File: config.mk
export PLATFORM = ihp-sg13g2
export DESIGN_NAME = serial_byte_loader
export DESIGN_NICKNAME = d
export VERILOG_FILES = /design/src/rtl/serial_byte_loader.sv
export SDC_FILE = /design/constraint.sdc
export NUM_CORES = 1
export LEC_CHECK = 0
export BUFFER_PORTS_ARGS = -buffer_cell sg13g2_buf_2
export CAP_MARGIN = 20
export CELL_PAD_IN_SITES_DETAIL_PLACEMENT = 0
export CELL_PAD_IN_SITES_GLOBAL_PLACEMENT = 1
export CORE_ASPECT_RATIO = 1.1
export CORE_UTILIZATION = 30
export DETAILED_ROUTE_END_ITERATION = 10
export GPL_ROUTABILITY_DRIVEN = 0
export PLACE_DENSITY = 0.59
export SLEW_MARGIN = 20
export SYNTH_ARGS = -nofsm -noshare
export SYNTH_HDL_FRONTEND = slang
export SYNTH_SLANG_ARGS = --single-unit
File: constraint.sdc
create_clock -name clk -period 1 [get_ports clk]
set_clock_uncertainty 0.05 [all_clocks]
set_input_delay 0.05 -clock clk [delete_from_list [all_inputs] [get_ports clk]]
set_output_delay 0.05 -clock clk [all_outputs]
set_load 0.05 [all_outputs]
File: src/rtl/serial_byte_loader.sv
// Serial-to-parallel byte loader (MSB first) with a one-entry valid/ready output buffer.
// Optional even-parity framing is built when SERIAL_BYTE_PARITY_EN is defined.
module serial_byte_loader (
  input  logic       clk,
  input  logic       rst_n,
  input  logic       bit_in,
  input  logic       bit_valid,
  output logic [7:0] out_data,
  output logic       out_valid,
  input  logic       out_ready,
  output logic       overrun,
  output logic       parity_err
);

`ifdef SERIAL_BYTE_PARITY_EN
  typedef enum logic [1:0] {IDLE = 2'd0, SHIFT = 2'd1, PARITY = 2'd2} state_t;
`else
  typedef enum logic [1:0] {IDLE = 2'd0, SHIFT = 2'd1} state_t;
`endif

  state_t     state_r, state_s;
  logic [7:0] sh_r, sh_s;
  logic [3:0] cnt_r, cnt_s;
  logic [7:0] data_r, data_s;
  logic       valid_r, valid_s;
  logic       ovr_r, ovr_s;
  logic       done_s;
  logic       good_s;
  logic [7:0] word_s;
  logic       load_ok_s;
  logic       xfer_s;

`ifdef SERIAL_BYTE_PARITY_EN
  logic       perr_r, perr_s;

  function automatic logic even_parity_ok(input logic [7:0] d, input logic p);
    return ~((^d) ^ p);
  endfunction
`endif

  // Frame state, shift register and bit counter.
  always_ff @(posedge clk or negedge rst_n) begin
    if (!rst_n) begin
      state_r <= IDLE;
      sh_r    <= 8'h00;
      cnt_r   <= 4'd0;
    end else begin
      state_r <= state_s;
      sh_r    <= sh_s;
      cnt_r   <= cnt_s;
    end
  end

  // Next-state logic and frame completion detection.
  always_comb begin
    state_s = state_r;
    sh_s    = sh_r;
    cnt_s   = cnt_r;
    done_s  = 1'b0;
    good_s  = 1'b1;
    word_s  = {sh_r[6:0], bit_in};
    case (state_r)
      IDLE: begin
        if (bit_valid) begin
          sh_s    = {sh_r[6:0], bit_in};
          cnt_s   = 4'd1;
          state_s = SHIFT;
        end else begin
          cnt_s   = 4'd0;
        end
      end
      SHIFT: begin
        if (bit_valid) begin
          sh_s = {sh_r[6:0], bit_in};
          if (cnt_r == 4'd7) begin
`ifdef SERIAL_BYTE_PARITY_EN
            cnt_s   = 4'd8;
            state_s = PARITY;
`else
            cnt_s   = 4'd0;
            state_s = IDLE;
            done_s  = 1'b1;
`endif
          end else begin
            cnt_s = cnt_r + 4'd1;
          end
        end else begin
          sh_s = sh_r;
        end
      end
`ifdef SERIAL_BYTE_PARITY_EN
      // The parity bit is not shifted in: sh_r already holds all 8 data bits.
      PARITY: begin
        if (bit_valid) begin
          word_s  = sh_r;
          good_s  = even_parity_ok(sh_r, bit_in);
          done_s  = 1'b1;
          cnt_s   = 4'd0;
          state_s = IDLE;
        end else begin
          word_s  = sh_r;
        end
      end
`endif
      default: begin
        state_s = IDLE;
        cnt_s   = 4'd0;
      end
    endcase
  end

  // Output buffer: load on completion if empty or draining this cycle, else drop.
  always_comb begin
    xfer_s    = valid_r & out_ready;
    load_ok_s = ~valid_r | out_ready;
    data_s    = data_r;
    valid_s   = valid_r;
    ovr_s     = done_s & good_s & ~load_ok_s;
    if (done_s && good_s && load_ok_s) begin
      data_s  = word_s;
      valid_s = 1'b1;
    end else if (xfer_s) begin
      valid_s = 1'b0;
    end else begin
      valid_s = valid_r;
    end
  end

`ifdef SERIAL_BYTE_PARITY_EN
  // Parity failure pulse.
  always_comb begin
    perr_s = done_s & ~good_s;
  end
`endif

  // Registered outputs.
  always_ff @(posedge clk or negedge rst_n) begin
    if (!rst_n) begin
      data_r  <= 8'h00;
      valid_r <= 1'b0;
      ovr_r   <= 1'b0;
    end else begin
      data_r  <= data_s;
      valid_r <= valid_s;
      ovr_r   <= ovr_s;
    end
  end

`ifdef SERIAL_BYTE_PARITY_EN
  // Registered parity error pulse.
  always_ff @(posedge clk or negedge rst_n) begin
    if (!rst_n) begin
      perr_r <= 1'b0;
    end else begin
      perr_r <= perr_s;
    end
  end
  assign parity_err = perr_r;
`else
  assign parity_err = 1'b0;
`endif

  assign out_data  = data_r;
  assign out_valid = valid_r;
  assign overrun   = ovr_r;

endmodule

File: ihp-sg13g2_excerpts/config.mk
# From ihp-sg13g2/config.mk (excerpt)
# A value set with ?= is a default, which the design's own settings replace.
export DONT_USE_CELLS += \
sg13g2_lgcp_1 \
sg13g2_sighold \
sg13g2_slgcp_1 \
sg13g2_dfrbp_2
export MIN_ROUTING_LAYER    ?= Metal2
export MAX_ROUTING_LAYER    ?= Metal5
File: ihp-sg13g2_excerpts/tech.lef
# From ihp-sg13g2/lef/sg13g2_tech.lef (excerpt)
LAYER Metal1
  TYPE ROUTING ;
  DIRECTION HORIZONTAL ;
  PITCH 0.42 ;
  WIDTH 0.16 ;
END Metal1
LAYER Metal2
  TYPE ROUTING ;
  DIRECTION VERTICAL ;
  PITCH 0.48 ;
  WIDTH 0.20 ;
END Metal2
LAYER Metal3
  TYPE ROUTING ;
  DIRECTION HORIZONTAL ;
  PITCH 0.42 ;
  WIDTH 0.20 ;
END Metal3
LAYER Metal4
  TYPE ROUTING ;
  DIRECTION VERTICAL ;
  PITCH 0.48 ;
  WIDTH 0.20 ;
END Metal4
LAYER Metal5
  TYPE ROUTING ;
  DIRECTION HORIZONTAL ;
  PITCH 0.42 ;
  WIDTH 0.20 ;
END Metal5
# From ihp-sg13g2/lef/sg13g2_stdcell.lef (excerpt)
SITE CoreSite
  CLASS CORE ;
  SIZE 0.48 BY 3.78 ;
END CoreSite
File: ihp-sg13g2_excerpts/setRC.tcl
# From ihp-sg13g2/setRC.tcl (excerpt)
# kohm/um and pF/um, for estimates until the routed wires are extracted.
set_layer_rc -layer Metal2 -resistance 2.53519E-03 -capacitance 1.69121E-04
set_layer_rc -layer Metal3 -resistance 1.54329E-03 -capacitance 1.82832E-04
set_layer_rc -layer Metal4 -resistance 6.31424E-04 -capacitance 1.66454E-04
set_layer_rc -layer Metal5 -resistance 6.84051E-04 -capacitance 8.57431E-05
set_wire_rc -signal -resistance 2.07259E-03 -capacitance 1.73072E-04
set_wire_rc -clock -resistance 2.48603E-03 -capacitance 1.44812E-04
File: ihp-sg13g2_excerpts/cells.lib
/* Excerpt of the cell library that the flow read, with its values unchanged. Cells: for some kinds
   of gate, the type with the most instances after synthesis of the first run. Some cells of the
   worst setup path after layout of the first run are included. Delay tables are given for some arcs
   of that path. Further tables are examples, with their first few index points only. Everything
   else is left out. */
/* ihp-sg13g2/lib/sg13g2_stdcell_typ_1p20V_25C.lib */
library (sg13g2_stdcell_typ_1p20V_25C) {
  delay_model : table_lookup;
  capacitive_load_unit (1,pf);
  leakage_power_unit : "1pW";
  time_unit : "1ns";
  voltage_unit : "1V";
  nom_temperature : 25;
  nom_voltage : 1.2;
  operating_conditions (sg13g2_stdcell_typ_1p20V_25C) {
    process : 1;
    temperature : 25;
    voltage : 1.2;
  }
  power_lut_template (POWER_7x7ds1) {
    variable_1 : input_transition_time;
    variable_2 : total_output_net_capacitance;
  }
  lu_table_template (TIMING_DELAY_7x7ds1) {
    variable_1 : input_net_transition;
    variable_2 : total_output_net_capacitance;
  }
  power_lut_template (passive_POWER_7x1ds1) {
    variable_1 : input_transition_time;
  }
  cell (sg13g2_and2_1) {
    area : 9.072;
    cell_leakage_power : 137.61;
    pin (X) {
      direction : "output";
      function : "(A*B)";
      max_capacitance : 0.3;
    }
    pin (A) {
      direction : "input";
      capacitance : 0.00254256;
    }
    pin (B) {
      direction : "input";
      capacitance : 0.00253612;
    }
  }
  cell (sg13g2_buf_8) {
    area : 23.5872;
    pin (X) {
      direction : "output";
      function : "A";
      max_capacitance : 2.4;
      timing () {
        related_pin : "A";
        timing_sense : positive_unate;
        timing_type : combinational;
        cell_rise (TIMING_DELAY_7x7ds1) {
          index_1 ("0.0186, 0.0966, 0.174, 0.3294, 0.6408, 1.263, 2.5074");
          index_2 ("0.001, 0.1872, 0.312, 0.5184, 0.864, 1.44, 2.4");
          values ( \
            "0.0558704, 0.128711, 0.172578, 0.244419, 0.365035, 0.565099, 0.898737", \
            "0.0936785, 0.167695, 0.211413, 0.283443, 0.403843, 0.604508, 0.938082", \
            "0.118276, 0.194256, 0.23788, 0.309986, 0.430223, 0.630608, 0.964049", \
            "0.153844, 0.234287, 0.277558, 0.348997, 0.468887, 0.668695, 1.00243", \
            "0.202884, 0.292883, 0.335451, 0.406911, 0.526009, 0.725633, 1.05896", \
            "0.269509, 0.377137, 0.419155, 0.489546, 0.608051, 0.806617, 1.13888", \
            "0.359444, 0.487487, 0.536873, 0.606497, 0.725066, 0.923544, 1.25452" \
          );
        }
      }
    }
    pin (A) {
      direction : "input";
      capacitance : 0.00856578;
    }
  }
  cell (sg13g2_dfrbpq_1) {
    area : 48.9888;
    cell_leakage_power : 510.516;
    pin (Q) {
      direction : "output";
      function : "IQ";
      max_capacitance : 0.3;
    }
    pin (CLK) {
      direction : "input";
      capacitance : 0.00276968;
      internal_power () {
        rise_power (passive_POWER_7x1ds1) {
          index_1 ("0.0186, 0.0966, 0.174");
          values ( \
            "0.0110468, 0.0106605, 0.0106869" \
          );
        }
      }
    }
    pin (D) {
      direction : "input";
      capacitance : 0.00141962;
    }
    pin (RESET_B) {
      direction : "input";
      capacitance : 0.00508666;
    }
    ff (IQ,IQN) {
      clear : "RESET_B'";
      clocked_on : "CLK";
      next_state : "D";
    }
  }
  cell (sg13g2_mux2_1) {
    area : 18.144;
    cell_leakage_power : 246.339;
    pin (X) {
      direction : "output";
      function : "(!S*A0)+(S*A1)";
      max_capacitance : 0.3;
      internal_power () {
        related_pin : "S";
        rise_power (POWER_7x7ds1) {
          index_1 ("0.0186, 0.0966, 0.174");
          index_2 ("0.001, 0.0234");
          values ( \
            "0.00907677, 0.00945737", \
            "0.00898543, 0.00934673", \
            "0.00895423, 0.00924473" \
          );
        }
      }
    }
    pin (A0) {
      direction : "input";
      capacitance : 0.00278055;
    }
    pin (A1) {
      direction : "input";
      capacitance : 0.00288461;
    }
    pin (S) {
      direction : "input";
      capacitance : 0.00505031;
    }
  }
  cell (sg13g2_nand4_1) {
    area : 10.8864;
    pin (Y) {
      direction : "output";
      function : "!(A*B*C*D)";
      max_capacitance : 0.3;
      timing () {
        related_pin : "C";
        timing_sense : negative_unate;
        timing_type : combinational;
        cell_fall (TIMING_DELAY_7x7ds1) {
          index_1 ("0.0186, 0.0966, 0.174, 0.3294, 0.6408, 1.263, 2.5074");
          index_2 ("0.001, 0.0234, 0.039, 0.0648, 0.108, 0.18, 0.3");
          values ( \
            "0.0791897, 0.257114, 0.379621, 0.581898, 0.920276, 1.48483, 2.42468", \
            "0.10484, 0.287102, 0.410026, 0.612881, 0.951772, 1.51633, 2.45636", \
            "0.122763, 0.31317, 0.436788, 0.639716, 0.978718, 1.5433, 2.48382", \
            "0.149237, 0.359991, 0.487556, 0.692292, 1.03187, 1.59691, 2.53813", \
            "0.184844, 0.43981, 0.57861, 0.793643, 1.13878, 1.70466, 2.64554", \
            "0.231357, 0.56474, 0.728882, 0.968928, 1.3381, 1.91894, 2.86522", \
            "0.305536, 0.750595, 0.96008, 1.24848, 1.67121, 2.30329, 3.28792" \
          );
        }
      }
    }
    pin (A) {
      direction : "input";
      capacitance : 0.00287103;
    }
    pin (B) {
      direction : "input";
      capacitance : 0.00301034;
    }
    pin (C) {
      direction : "input";
      capacitance : 0.00302907;
    }
    pin (D) {
      direction : "input";
      capacitance : 0.00299934;
    }
  }
  cell (sg13g2_xnor2_1) {
    area : 14.5152;
    cell_leakage_power : 194.767;
    pin (Y) {
      direction : "output";
      function : "!(A^B)";
      max_capacitance : 0.3;
    }
    pin (A) {
      direction : "input";
      capacitance : 0.00562179;
    }
    pin (B) {
      direction : "input";
      capacitance : 0.00508831;
    }
  }
}
# Word level (Yosys, flattened, before mapping)
# Index checks and enable logic that the tools add are counted.
# op_classes
n_bitwise	5
reduce_logical	6
muxes	13
n_addsub	1
n_eq_ne	5
# ops
operator	count
4-bit 2-to-1 mux	2
4-bit case mux with 2 select lines	1
1-bit 2-to-1 mux	6
2-bit 2-to-1 mux	3
2-bit inequality test (second input constant)	3
4-bit by 1-bit adder with 4-bit output (second input constant)	1
4-bit by 3-bit == test with 1-bit output (second input constant)	1
2-bit case mux with 2 select lines	1
3-bit AND reduction	1
1-bit bitwise AND	2
2-bit by 1-bit == test with 1-bit output (second input constant)	1
2-bit logical NOT	1
1-bit inverter	2
2-bit AND reduction	1
2-bit nonzero test	1
2-bit OR reduction	1
1-bit logical AND	1
1-bit bitwise OR	1
# word_totals
output_inout_bits	11
word_cells	36
ff_bits	23
in_bits	5

# Logic depth before layout (Yosys ltp)
# Gate-level depths: netlist of the first run.
# logic_depth
word_depth	6
ltp_mapped	4
depth_no_buf	3

# Least setup slack after synthesis of the first run
# No wires, ideal clock.
# synth_path
path_type	register -> register
from	register cnt_r[0]
to	register data_r[0], in the netlist out_data[0]
arrival_ns	0.852
path_slack_ns	-0.025
path_stages_with_launch	4
cell_sequence	dfrbpq_1 nand4_1 nor3_2 mux2_1
# synth_via
elab_chain_cells	5
# synth_rtl
element	line_no	text
from (decl)	23	logic [3:0] cnt_r, cnt_s;
from (signal assigned)	50	cnt_r <= cnt_s;
4-bit by 3-bit == test with 1-bit output	75	if (cnt_r == 4'd7) begin
1-bit 2-to-1 mux	75	
1-bit 2-to-1 mux	73	if (bit_valid) begin
1-bit 2-to-1 mux	62	case (state_r)
1-bit logical AND	119	if (done_s && good_s && load_ok_s) begin
to (signal assigned)	143	data_r <= data_s;
to (decl)	24	logic [7:0] data_r, data_s;
# Every way passes these cells.
# A chain may end at the register's enable or synchronous reset.

# Worst setup path in the final report of the first run
# layout_path
from	register cnt_r[0]
to	register data_r[2], in the netlist out_data[2]
# Same word-level chain as after synthesis.

# Use of the excerpt's cells after synthesis of the first run
# synth_cells_by_type
cell	count	area_um2
dfrbpq_1	22	1077.8
mux2_1	15	272.2
xnor2_1	3	43.5
and2_1	3	27.2
nand4_1	1	10.9
types not in the excerpt (10)	15	134.3
all cells	59	1565.8

# Cell delays on the worst setup path of the routed design of the first run
# With extracted wires. A load is pins plus wire; the timer also models wire resistance, so a delay can differ from the table's value at that load.
# layout_launch
path_type	register -> register
launch_clk_at_ns	0.1871
# layout_path_arcs
cell	pins	edges	wire_delay_in_ns	in_slew_ns	output_load_pF	cell_delay_ns
dfrbpq_2	CLK->Q	rise->rise	0.0000	0.0433	0.0148	0.2009
nand4_1	C->Y	rise->fall	0.0001	0.0431	0.0098	0.1574
nor3_2	A->Y	fall->rise	0.0001	0.1408	0.0093	0.1418
buf_8	A->X	rise->rise	0.0001	0.0982	0.0554	0.1155
mux2_1	S->X	rise->fall	0.0007	0.0422	0.0036	0.1564
# layout_path_end
arrival_ns	0.9600
t_required_ns	1.0258
path_slack_ns	0.0657

==> PnR_summary.wiki, run 1 <==
{| class="wikitable"
! Metric !! Value
|-
| Run status || completed
|-
| I/O Buffers || 14
|-
| Count of placed standard cells including taps || 77
|-
| Maximum resistive drop on vdd || 5710 uV
|-
| Mux cell area share after synthesis || 17.4%
|-
| Worst hold path startpoint || bit_in
|-
| Tcrit/Tclk final || 93.4%
|-
| Worst-case clock buffer depth || 2
|-
| Buffer type at the clock tree root || buf_4
|-
| DRC violation total after the first TritonRoute iteration || 7
|-
| Min-Delay Endpoint || out_data[0]
|-
| Clock buffers created by TritonCTS || 5
|-
| Final max-slew violation count || 0
|-
| Clock Sinks || 22
|-
| Highest net fanout along the worst path || 8
|-
| I/O pin cnt || 16
|-
| Overall overflow remaining after global route || 0
|-
| First-pass GRT wire length || 3.56 mm
|-
| Antenna Violating Nets Remaining || 0
|-
| Leading cell type in the layout, fill and taps excluded || dfrbpq_1
|-
| Static leakage power || 201 nW
|-
| Pins over their fanout limit || 0
|-
| Vias per cell || 5.43
|-
| Endpoint of the worst register-to-register path || out_data[2]
|-
| Depth of the worst register-to-register path || 4
|-
| Diode count || 0
|-
| Upper clock frequency limit || 1.07 GHz
|-
| Routing layer with the top usage in global route || Metal2
|-
| Mean routed wirelength per cell || 25.3 um
|-
| Headroom to the max-slew limit || 91.5%
|-
| Layout cell share with drive strength beyond 1 || 30.2%
|-
| Initial antenna violation count || 0
|-
| Setup repair after global routing missed its margin || yes
|-
| DR vias || 467
|-
| Std-Cell Core Area || 4900 um^2
|-
| Initial core utilization || 32.0%
|-
| Most used cells in the layout excluding fill and tap cells || dfrbpq_1 (19), buf_2 (16), mux2_1 (15), buf_4 (5), buf_1 (4)
|-
| Tapcell Cnt || 0
|-
| Post-Syn Nets || 64
|-
| Internal reg-to-reg setup slack || 70 ps
|-
| Metal4 usage || 0%
|-
| Class of the tightest hold or removal check || input pin to register
|-
| Count of non-filler cells in the finished layout || 86
|-
| Row Count || 19
|-
| GR Layer Usage Metal2 || 7.57%
|-
| GRT Total Usage || 3.02%
|-
| Delay of the slowest cell on the worst path || 200 ps
|-
| Synthesized-area fraction occupied by xor and xnor cells || 2.78%
|-
| Reg-to-reg critical path startpoint || cnt_r[0]
|-
| Clk slew on worst S/H paths || 40 ps
|-
| Area growth, synth to finish || 18.4%
|-
| Clock H-tree levels || 2
|-
| Cells after Synth || 59
|-
| Final Hold Violating Endpoints || 0
|-
| Final setup violating endpoints || 0
|-
| Overall die area || 11,500 um^2
|-
| Register bit total from synthesis || 22
|-
| Share of the synthesized area in compound gates (AO/OA/AOI/OAI) || 0%
|-
| Crit path time final || 934 ps
|-
| Min-Delay Path Depth || 2
|-
| Overall die width || 104 um
|-
| Largest family of logic cells by synthesized area || multiplexers
|-
| Detailed Route WL || 2.17 mm
|-
| Y dimension of the die || 111 um
|-
| Area share of and/or/nand/nor cells after synthesis || 9.62%
|-
| Worst slew pin tran || 213 ps
|-
| Data arrival time at the worst-slack endpoint || 960 ps
|-
| Slowest CP cell || dfrbpq_2
|-
| Number of nets in the final layout || 90
|-
| Netlist area before placement || 1570 um^2
|-
| Number of global-route vias before repair || 549
|-
| Skew-Pair Late Insertion Delay || 190 ps
|-
| Power density cells || 1520 nW/um^2
|-
| Crit path capture type || register
|-
| Yosys cell types || 15
|-
| Metal3 demand-to-capacity share in global routing || 4.84%
|-
| Warnings, synthesis || 1
|-
| Seq/Total Area, Yosys || 68.8%
|-
| Critical path, cell by cell || nand4_1 > nor3_2 > buf_8 > mux2_1
|-
| Finished Core Util || 37.9%
|-
| TritonCTS clock tree || done
|-
| DRC || 0
|-
| Type of the worst setup path || register to register
|-
| Mean Syn Cell Area || 26.5 um^2
|-
| Maximum number of pins on one net before global-route repair || 9
|-
| Sort of element at the start of the critical path || register
|-
| Max capacitance violation total || 0
|-
| CP required || 1030 ps
|-
| TritonRoute pass-1 iters || 3
|-
| Setup fix buffers added after clock tree synthesis || 0
|-
| Placed wire-length estimate || 1.58 mm
|}
## routing by layer
layer   vias to the layer above  wire length, um
Metal5                        -                0
Metal4                        0                0
Metal3                        0              964
Metal2                      199             1210
Metal1                      268                -
## kinds of logic after synthesis
kind of cell | count (synthesis)
and+or+nand+nor | 16
xor gates and xnor gates | 3
buffers and inverters | 2
muxes | 15
DFF | 22
other | 1
## flip-flops by register name, indices dropped and copies added, names as in the netlist
register   flops
cnt_r          4
out_data       8
out_valid      1
overrun        1
sh_r           7
state_r        1
## repair_timing
item | in CTS | in global routing
setup endpoints to repair | 0 | 8
resized for setup | 0 | 1
hold buffers | 1 | 0
endpoints found under the hold margin | 1 | 0
## worst max-delay path by stage
stage | start | cells after the start | end | slack, ps
final | cnt_r[0] | 4 | out_data[2] | 70
after CTS | cnt_r[2] | 4 | out_data[2] | 50
after floorplan | cnt_r[2] | 3 | out_data[0] | -20
after global routing | cnt_r[0] | 4 | out_data[2] | -10
after global placement | cnt_r[2] | 4 | out_data[2] | 80
after detailed placement | cnt_r[2] | 4 | out_data[1] | 70
## critical path: cells and delay by family (launching register included)
family | cells | cell delay, ps
buffers and inverters | 1 | 120
and+or+nand+nor | 2 | 300
muxes | 1 | 160
DFF | 1 | 200
## cells in the mapped netlist, drive strengths merged
| cell | number | area, um^2 |
|---|---|---|
| nor3 | 1 | 16.3 |
| buf | 2 | 14.5 |
| mux2 | 15 | 272 |
| and3 | 1 | 12.7 |
| or2 | 2 | 18.1 |
| dfrbpq | 22 | 1080 |
| xnor2 | 3 | 43.5 |
| nand2 | 3 | 21.8 |
| nand4 | 1 | 10.9 |
| tielo | 1 | 7.26 |
| and2 | 3 | 27.2 |
| nor2 | 1 | 7.26 |
| nand3 | 1 | 9.07 |
| nand2b | 2 | 18.1 |
| nor2b | 1 | 9.07 |
## final cells by class
cell class | instances | area [um^2]
Fill cell | 306 | 3040
Clock inverter | 2 | 10.9
Sequential cell | 22 | 1080
Clock buffer | 6 | 79.8
Timing Repair Buffer | 21 | 207
Multi-Input combinational cell | 34 | 466
Tie cell | 1 | 7.26
## power by group
part	internal (W)	switching (W)
combinational	0.000304	0.000407
sequential	0.00160	0.000107
clock	0.000201	0.000192
total	0.00211	0.000707
## per-stage QoR
stage | setup slack (ps) | TNS [ps] | power (W) | instance area, um^2 | hold WS (ps)
2_1_floorplan | -16.6 | -132 | 0.00222 | 1570 | 97.0
3_3_place_gp | 76.0 | 0 | 0.00244 | 1750 | 191
3_5_place_dp | 66.1 | 0 | 0.00245 | 1750 | 190
4_1_cts | 51.0 | 0 | 0.00284 | 1850 | 4.40
5_1_grt | -14.2 | -29.8 | 0.00296 | 1850 | 10.4
6_report | 65.7 | 0 | 0.00282 | 1850 | 10.3
Power figures use the tool's default switching activity.
==> run 2, diff against run 1 <==
- ABC_AREA: unset -> 1
- PLACE_DENSITY: 0.59 -> 0.61
==> PnR_summary.wiki, run 2 <==
{| class="wikitable"
! Metric !! Value
|-
| Run status || completed
|-
| Number of flip-flops in the largest register || 8 (unchanged)
|-
| First-pass GRT wire length || 4.00 mm (+12%)
|-
| DRC || 0 (unchanged)
|-
| Detailed Route WL || 2.50 mm (+15%)
|-
| Top post-synthesis cells by area || dfrbpq_1 (65%), nand2_1 (10%), nand3_1 (6.5%)
|-
| Quantity of gates resized following cts || 0 (unchanged)
|-
| Clock buffers created by TritonCTS || 5 (unchanged)
|-
| DRC violation total after the first TritonRoute iteration || 27 (+20)
|-
| Leading cell type in the layout, fill and taps excluded || nand2_1
|-
| Clk slew on worst S/H paths || 40 ps (about the same)
|-
| Final max-slew violation count || 0 (unchanged)
|-
| Final setup violating endpoints || 0 (unchanged)
|-
| Placed wire-length estimate || 1.88 mm (+19%)
|-
| I/O pin cnt || 16 (unchanged)
|-
| Static leakage power || 220 nW (+9.8%)
|-
| Diode count || 0 (unchanged)
|-
| Tcrit/Tclk final || 87.3% (-6.2 points)
|-
| Row Count || 20 (+1)
|-
| Initial core utilization || 31.2% (-0.76 points)
|-
| Buffer type at the clock tree root || buf_4
|-
| TritonRoute pass-1 iters || 2 (-1)
|-
| Max capacitance violation total || 0 (unchanged)
|-
| GRT Total Usage || 3.29% (+0.27 points)
|-
| Pins over their fanout limit || 0 (unchanged)
|-
| Type of the worst setup path || register to register
|-
| Delay of the slowest cell on the worst path || 220 ps (+20 ps)
|-
| Clock H-tree levels || 2 (unchanged)
|-
| Slowest CP cell || dfrbpq_1
|-
| Final Hold Violating Endpoints || 0 (unchanged)
|-
| Seq/Total Area, Yosys || 64.7% (-4.1 points)
|-
| Worst-case clock buffer depth || 2 (unchanged)
|-
| TritonCTS clock tree || done
|-
| Maximum number of pins on one net before global-route repair || 9 (unchanged)
|-
| Worst slew pin tran || 224 ps (+11.5 ps)
|-
| Skew-Pair Late Insertion Delay || 190 ps (about the same)
|-
| Cells after Synth || 93 (+58%)
|-
| DR vias || 652 (+40%)
|-
| Tapcell Cnt || 0 (unchanged)
|-
| Cell with the most instances after synthesis || nand2_1
|-
| Area fraction of the dominant cell type after synthesis || 64.7% (-4.1 points)
|-
| Crit path capture type || register
|-
| Std-Cell Core Area || 5330 um^2 (+9.0%)
|-
| CP dominant cell by count || nand3_1
|-
| Overall die width || 106 um (+2.1%)
|-
| Post-Syn Nets || 98 (+53%)
|-
| Internal reg-to-reg setup slack || 130 ps (+60 ps)
|-
| Critical path, cell by cell || nand3_1 > nor2_2 > buf_4 > nand3_1 > nand2_1
|-
| Warnings, synthesis || 1 (unchanged)
|-
| Sort of element at the start of the critical path || register
|-
| Register bit total from synthesis || 22 (unchanged)
|-
| Finished Core Util || 35.7% (-2.2 points)
|-
| Antenna Violating Nets Remaining || 0 (unchanged)
|-
| Mean routed wirelength per cell || 21.2 um (-16%)
|-
| Netlist area before placement || 1670 um^2 (+6.4%)
|-
| Highest net fanout along the worst path || 8 (unchanged)
|-
| Setup repair after global routing missed its margin || no
|-
| Data arrival time at the worst-slack endpoint || 890 ps (-70 ps)
|-
| Yosys cell types || 17 (+2)
|-
| Crit path time final || 873 ps (-61.6 ps)
|-
| Most used cells in the layout excluding fill and tap cells || nand2_1 (23), dfrbpq_1 (22), buf_2 (15), nand3_1 (12), inv_1 (9)
|-
| Overall overflow remaining after global route || 0 (unchanged)
|-
| Upper clock frequency limit || 1.15 GHz (+7.1%)
|-
| CP required || 1020 ps (about the same)
|-
| Most common library cells after synthesis || nand2_1 (23), dfrbpq_1 (22), nand3_1 (12), inv_1 (7)
|-
| Largest area contributor in the synthesized netlist || dfrbpq_1
|-
| Power density cells || 1410 nW/um^2 (-7.5%)
|-
| Initial antenna violation count || 0 (unchanged)
|-
| Clock Sinks || 22 (unchanged)
|-
| Total Negative Setup Slacks || 0 ps (unchanged)
|-
| Vias per cell || 5.53 (+1.8%)
|-
| Area growth, synth to finish || 14.4%
|-
| Mean Syn Cell Area || 17.9 um^2 (-33%)
|-
| Most used flip-flop cell after synthesis || dfrbpq_1
|-
| Overall die area || 12,000 um^2 (+4.3%)
|-
| Number of nets in the final layout || 123 (+37%)
|-
| Class of the tightest hold or removal check || input pin to async pin
|-
| Layout cell share with drive strength beyond 1 || 19.5% (-11 points)
|-
| Y dimension of the die || 113 um (+2.1%)
|-
| Number of global-route vias before repair || 718 (+31%)
|-
| I/O Buffers || 14 (unchanged)
|-
| Maximum resistive drop on vdd || 6090 uV (+6.6%)
|-
| Headroom to the max-slew limit || 91.1% (-0.46 points)
|}
[run 2: cell types whose count changed after synthesis, sizes merged, moves of 3 or more]
cell,delta
nand2,+20
mux2,-14
nand3,+11
inv,+8
a21oi,+6
nor2,+6
o21ai,+4
and2,-3
buf,+3
[run 2: where the power goes]
part | switching, W | internal [W]
combinational | 0.000456 | 0.000204
clock | 0.000188 | 0.000190
sequential | 0.0000968 | 0.00154
[run 2: final cells by class]
type,instances,area [um^2]
timing repair buffer,23,210
clock buffer,5,72.6
fill,354,3430
tie,1,7.26
inverter,8,45.4
clock inverter,2,10.9
sequential,22,1080
multi-input combinational,57,481
[run 2: routing by layer]
metal | wire length, um | global-route usage, % | share of wire [%] | up-vias
Metal4 | 0 | 0 | 0 | 0
Metal3 | 1150 | 5.53 | 46 | 0
Metal1 | - | - | - | 361
Metal5 | 0 | 0 | 0 | -
Metal2 | 1340 | 7.89 | 54 | 291
[run 2: per-stage QoR]
stage	area, um^2	instances	total power (W)	hold WS [ps]	worst slack, ps
detailed placement	1810	110	0.00232	179	142
global route	1910	118	0.00281	28.6	34.5
finish	1910	118	0.00268	26.5	127
CTS	1910	118	0.00271	30.3	129
global placement	1810	110	0.00231	178	139
floorplan	1670	93	0.00211	97.0	170
[run 2: worst paths after layout]
kind	startpoint	depth (start not counted)	to
setup / recovery	cnt_r[0]	5	out_data[3]
hold / removal	rst_n	1	state_r[0]
setup reg to reg	cnt_r[0]	5	out_data[3]
hold reg to reg	cnt_r[3]	2	cnt_r[3]
max in group asynchronous	rst_n	2	out_data[1]
min in group clk	bit_valid	3	overrun
[run 2: cells by family after synthesis]
| group | synth area share (%) |
|---|---|
| other cells | 0.436 |
| xor+xnor | 0.871 |
| simple gates | 21.5 |
| mux | 1.09 |
| compound gates | 5.45 |
| flops | 64.7 |
| buf+inv | 5.99 |
[run 2: repair_timing]
action	CTS	global route
hold buffers	1	0
setup buffers	0	0
hold endpoints to repair	2	0
[run 2: worst max-delay path: cells and delay by family (launching register included)]
family | cells | cell delay, ps
buffers and inverters | 1 | 120
flip-flops | 1 | 220
AND/OR/NAND/NOR | 4 | 360
==> run 3, diff against run 2 <==
- CELL_PAD_IN_SITES_DETAIL_PLACEMENT: 0 -> 2
- CELL_PAD_IN_SITES_GLOBAL_PLACEMENT: 1 -> 2
- PLACE_DENSITY: 0.61 -> 0.7
==> PnR_summary.wiki, run 3 (synthesis results as in run 2) <==
{| class="wikitable"
! Metric !! Value
|-
| Class of the tightest hold or removal check || input pin to register
|-
| Most used cells in the layout excluding fill and tap cells || nand2_1 (23), dfrbpq_1 (21), buf_2 (16), nand3_1 (12), inv_1 (9)
|-
| Final max-slew violation count || 0 (unchanged)
|-
| Worst-case clock buffer depth || 2 (unchanged)
|-
| Category of cells accounting for the largest share of critical-path delay || simple AND/OR/NAND/NOR gates
|-
| Type of the worst setup path || register to register
|-
| Area growth, synth to finish || 15.6%
|-
| Initial core utilization || 31.2% (unchanged)
|-
| Initial antenna violation count || 0 (unchanged)
|-
| Cell area after layout || 1930 um^2 (+1.0%)
|-
| Number of nets in the final layout || 125 (+1.6%)
|-
| Metal3 layer wire length in the routed design || 1.17 mm (+1.6%)
|-
| Fraction of power consumed by the clock network || 14.0% (about the same)
|-
| Std-Cell Core Area || 5330 um^2 (unchanged)
|-
| Worst slew pin tran || 204 ps (-20.5 ps)
|-
| DRC violation total after the first TritonRoute iteration || 24 (-11%)
|-
| Pins over their fanout limit || 0 (unchanged)
|-
| Setup repair after global routing missed its margin || no
|-
| Endpoint of the worst register-to-register path || out_data[5]
|-
| DR vias || 670 (+2.8%)
|-
| CP dominant cell by count || nand3_1
|-
| Run status || completed
|-
| GRT Total Usage || 3.69% (+0.40 points)
|-
| Highest Signal Layer || Metal4
|-
| Min-Delay Path Depth || 2
|-
| TritonCTS clock tree || done
|-
| First-pass GRT wire length || 4.57 mm (+14%)
|-
| DRC || 0 (unchanged)
|-
| DRT Metal2 WL || 1.55 mm (+16%)
|-
| Crit path capture type || register
|-
| Register share of total power || 61.1% (about the same)
|-
| Overall overflow remaining after global route || 0 (unchanged)
|-
| Diode count || 0 (unchanged)
|-
| Data arrival time at the worst-slack endpoint || 890 ps (about the same)
|-
| Buffer type at the clock tree root || buf_4
|-
| Cell internal pwr || 0.00194 W (+0.37%)
|-
| Number of flip-flops in the largest register || 8 (unchanged)
|-
| Switching part of the total power || 27.9% (+0.26 points)
|-
| Clk slew on worst S/H paths || 40 ps (about the same)
|-
| Number of global-route vias before repair || 753 (+4.9%)
|-
| Static leakage power || 217 nW (-1.4%)
|-
| CP required || 1020 ps (about the same)
|-
| Clock buffers created by TritonCTS || 5 (unchanged)
|-
| Final setup violating endpoints || 0 (unchanged)
|-
| Slowest CP cell || dfrbpq_2
|-
| I/O Buffers || 14 (unchanged)
|-
| Placed wire-length estimate || 2.14 mm (+14%)
|-
| Delay of the slowest cell on the worst path || 210 ps (about the same)
|-
| Tapcell Cnt || 0 (unchanged)
|-
| Routed Metal4 length || 8 um (+8 um)
|-
| Count of placed standard cells including taps || 110 (unchanged)
|-
| Overall die width || 106 um (unchanged)
|-
| Crit path time final || 871 ps (-1.61 ps)
|-
| I/O pin cnt || 16 (unchanged)
|-
| Maximum number of pins on one net before global-route repair || 9 (unchanged)
|-
| Count of non-filler cells in the finished layout || 120 (+1.7%)
|-
| Highest net fanout along the worst path || 8 (unchanged)
|-
| Combinational share of power || 24.8% (+0.2 points)
|-
| Final Hold Violating Endpoints || 0 (unchanged)
|-
| Antenna Violating Nets Remaining || 0 (unchanged)
|-
| Upper clock frequency limit || 1.15 GHz (+0.19%)
|-
| Headroom to the max-slew limit || 91.9% (+0.82 points)
|-
| Max capacitance violation total || 0 (unchanged)
|-
| Switching pwr || 0.000753 W (+1.7%)
|-
| Critical path, cell by cell || nand3_1 > nor2_2 > buf_2 > nand3_1 > nand2_1
|-
| Leading cell type in the layout, fill and taps excluded || nand2_1
|-
| Reg-to-reg critical path startpoint || cnt_r[0]
|-
| Mean routed wirelength per cell || 22.8 um (+7.6%)
|-
| Worst hold path startpoint || bit_valid
|-
| Row Count || 20 (unchanged)
|-
| Y dimension of the die || 113 um (unchanged)
|-
| Detailed Route WL || 2.73 mm (+9.5%)
|-
| Power density cells || 1400 nW/um^2 (-0.31%)
|-
| Sort of element at the start of the critical path || register
|-
| Vias per cell || 5.58 (+1.0%)
|-
| TritonRoute pass-1 iters || 4 (+2)
|-
| Clock H-tree levels || 2 (unchanged)
|-
| Overall die area || 12,000 um^2 (unchanged)
|-
| Post-placement cell area || 1800 um^2 (-0.40%)
|-
| Tcrit/Tclk final || 87.1% (-0.16 points)
|-
| Maximum resistive drop on vdd || 9440 uV (+55%)
|-
| Number of buffer and inverter instances along the worst setup path || 1 (unchanged)
|-
| Skew-Pair Late Insertion Delay || 190 ps (about the same)
|-
| Clock Sinks || 22 (unchanged)
|-
| Internal reg-to-reg setup slack || 130 ps (about the same)
|-
| Min-Delay Endpoint || cnt_r[0]
|-
| Layout cell share with drive strength beyond 1 || 20.0% (+0.51 points)
|-
| Depth of the worst register-to-register path || 5 (unchanged)
|-
| Total Negative Setup Slacks || 0 ps (unchanged)
|}
## run 3: power by group through the flow
stage                     Combinational (W)  Sequential [W]  Clock (W)
after floorplan                    0.000223         0.00189          0
after global placement             0.000666         0.00165          0
final                              0.000670         0.00165   0.000378
after global routing               0.000736         0.00168   0.000427
after detailed placement           0.000669         0.00167          0
after CTS                          0.000678         0.00165   0.000387
## run 3: timing repair
item	in CTS	in global routing
hold buffers	2	0
setup buffers	0	1
endpoints found under the hold margin	4	0
gates resized for setup	0	2
endpoints found under the setup margin	0	8
## run 3: area by class of cell
type	count	area (um^2)
clock buffers	5	72.6
inverters	8	45.4
clock inverters	2	10.9
repair buffers	25	229
multi-input cells	57	481
fillers	367	3410
tie cells	1	7.26
flip-flops and latches	22	1080
## run 3: routing by layer
| layer | vias up | global-route usage (%) |
|---|---|---|
| Metal1 | 369 | - |
| Metal2 | 299 | 9.73 |
| Metal3 | 2 | 5.53 |
| Metal4 | 0 | 0 |
| Metal5 | - | 0 |
## run 3: metrics by stage
step                      util, %  hold WS [ps]  setup slack [ps]  total power [W]
after global routing         36.1          22.6              22.5          0.00285
after global placement       33.7           177               117          0.00232
final                        36.1          14.7               129          0.00270
after CTS                    35.9          13.2              72.1          0.00272
after detailed placement     33.7           184               100          0.00233
after floorplan                 -          97.0               170          0.00211
## run 3: worst reg2reg max path: cells and delay by family, from the launching register on
| family | cells | stage delay, ps |
|---|---|---|
| flops | 1 | 210 |
| simple gates | 4 | 360 |
| buf+inv | 1 | 130 |
## run 3: worst max path at each step
stage,slack [ps],endpoint,start,depth (start not counted)
5_1_grt,20,out_data[5],cnt_r[1],5
6_report,130,out_data[5],cnt_r[0],5
3_5_place_dp,100,out_data[7],cnt_r[0],5
3_3_place_gp,120,out_data[7],cnt_r[0],5
4_1_cts,70,out_data[5],cnt_r[0],5
2_1_floorplan,170,overrun,out_valid,3
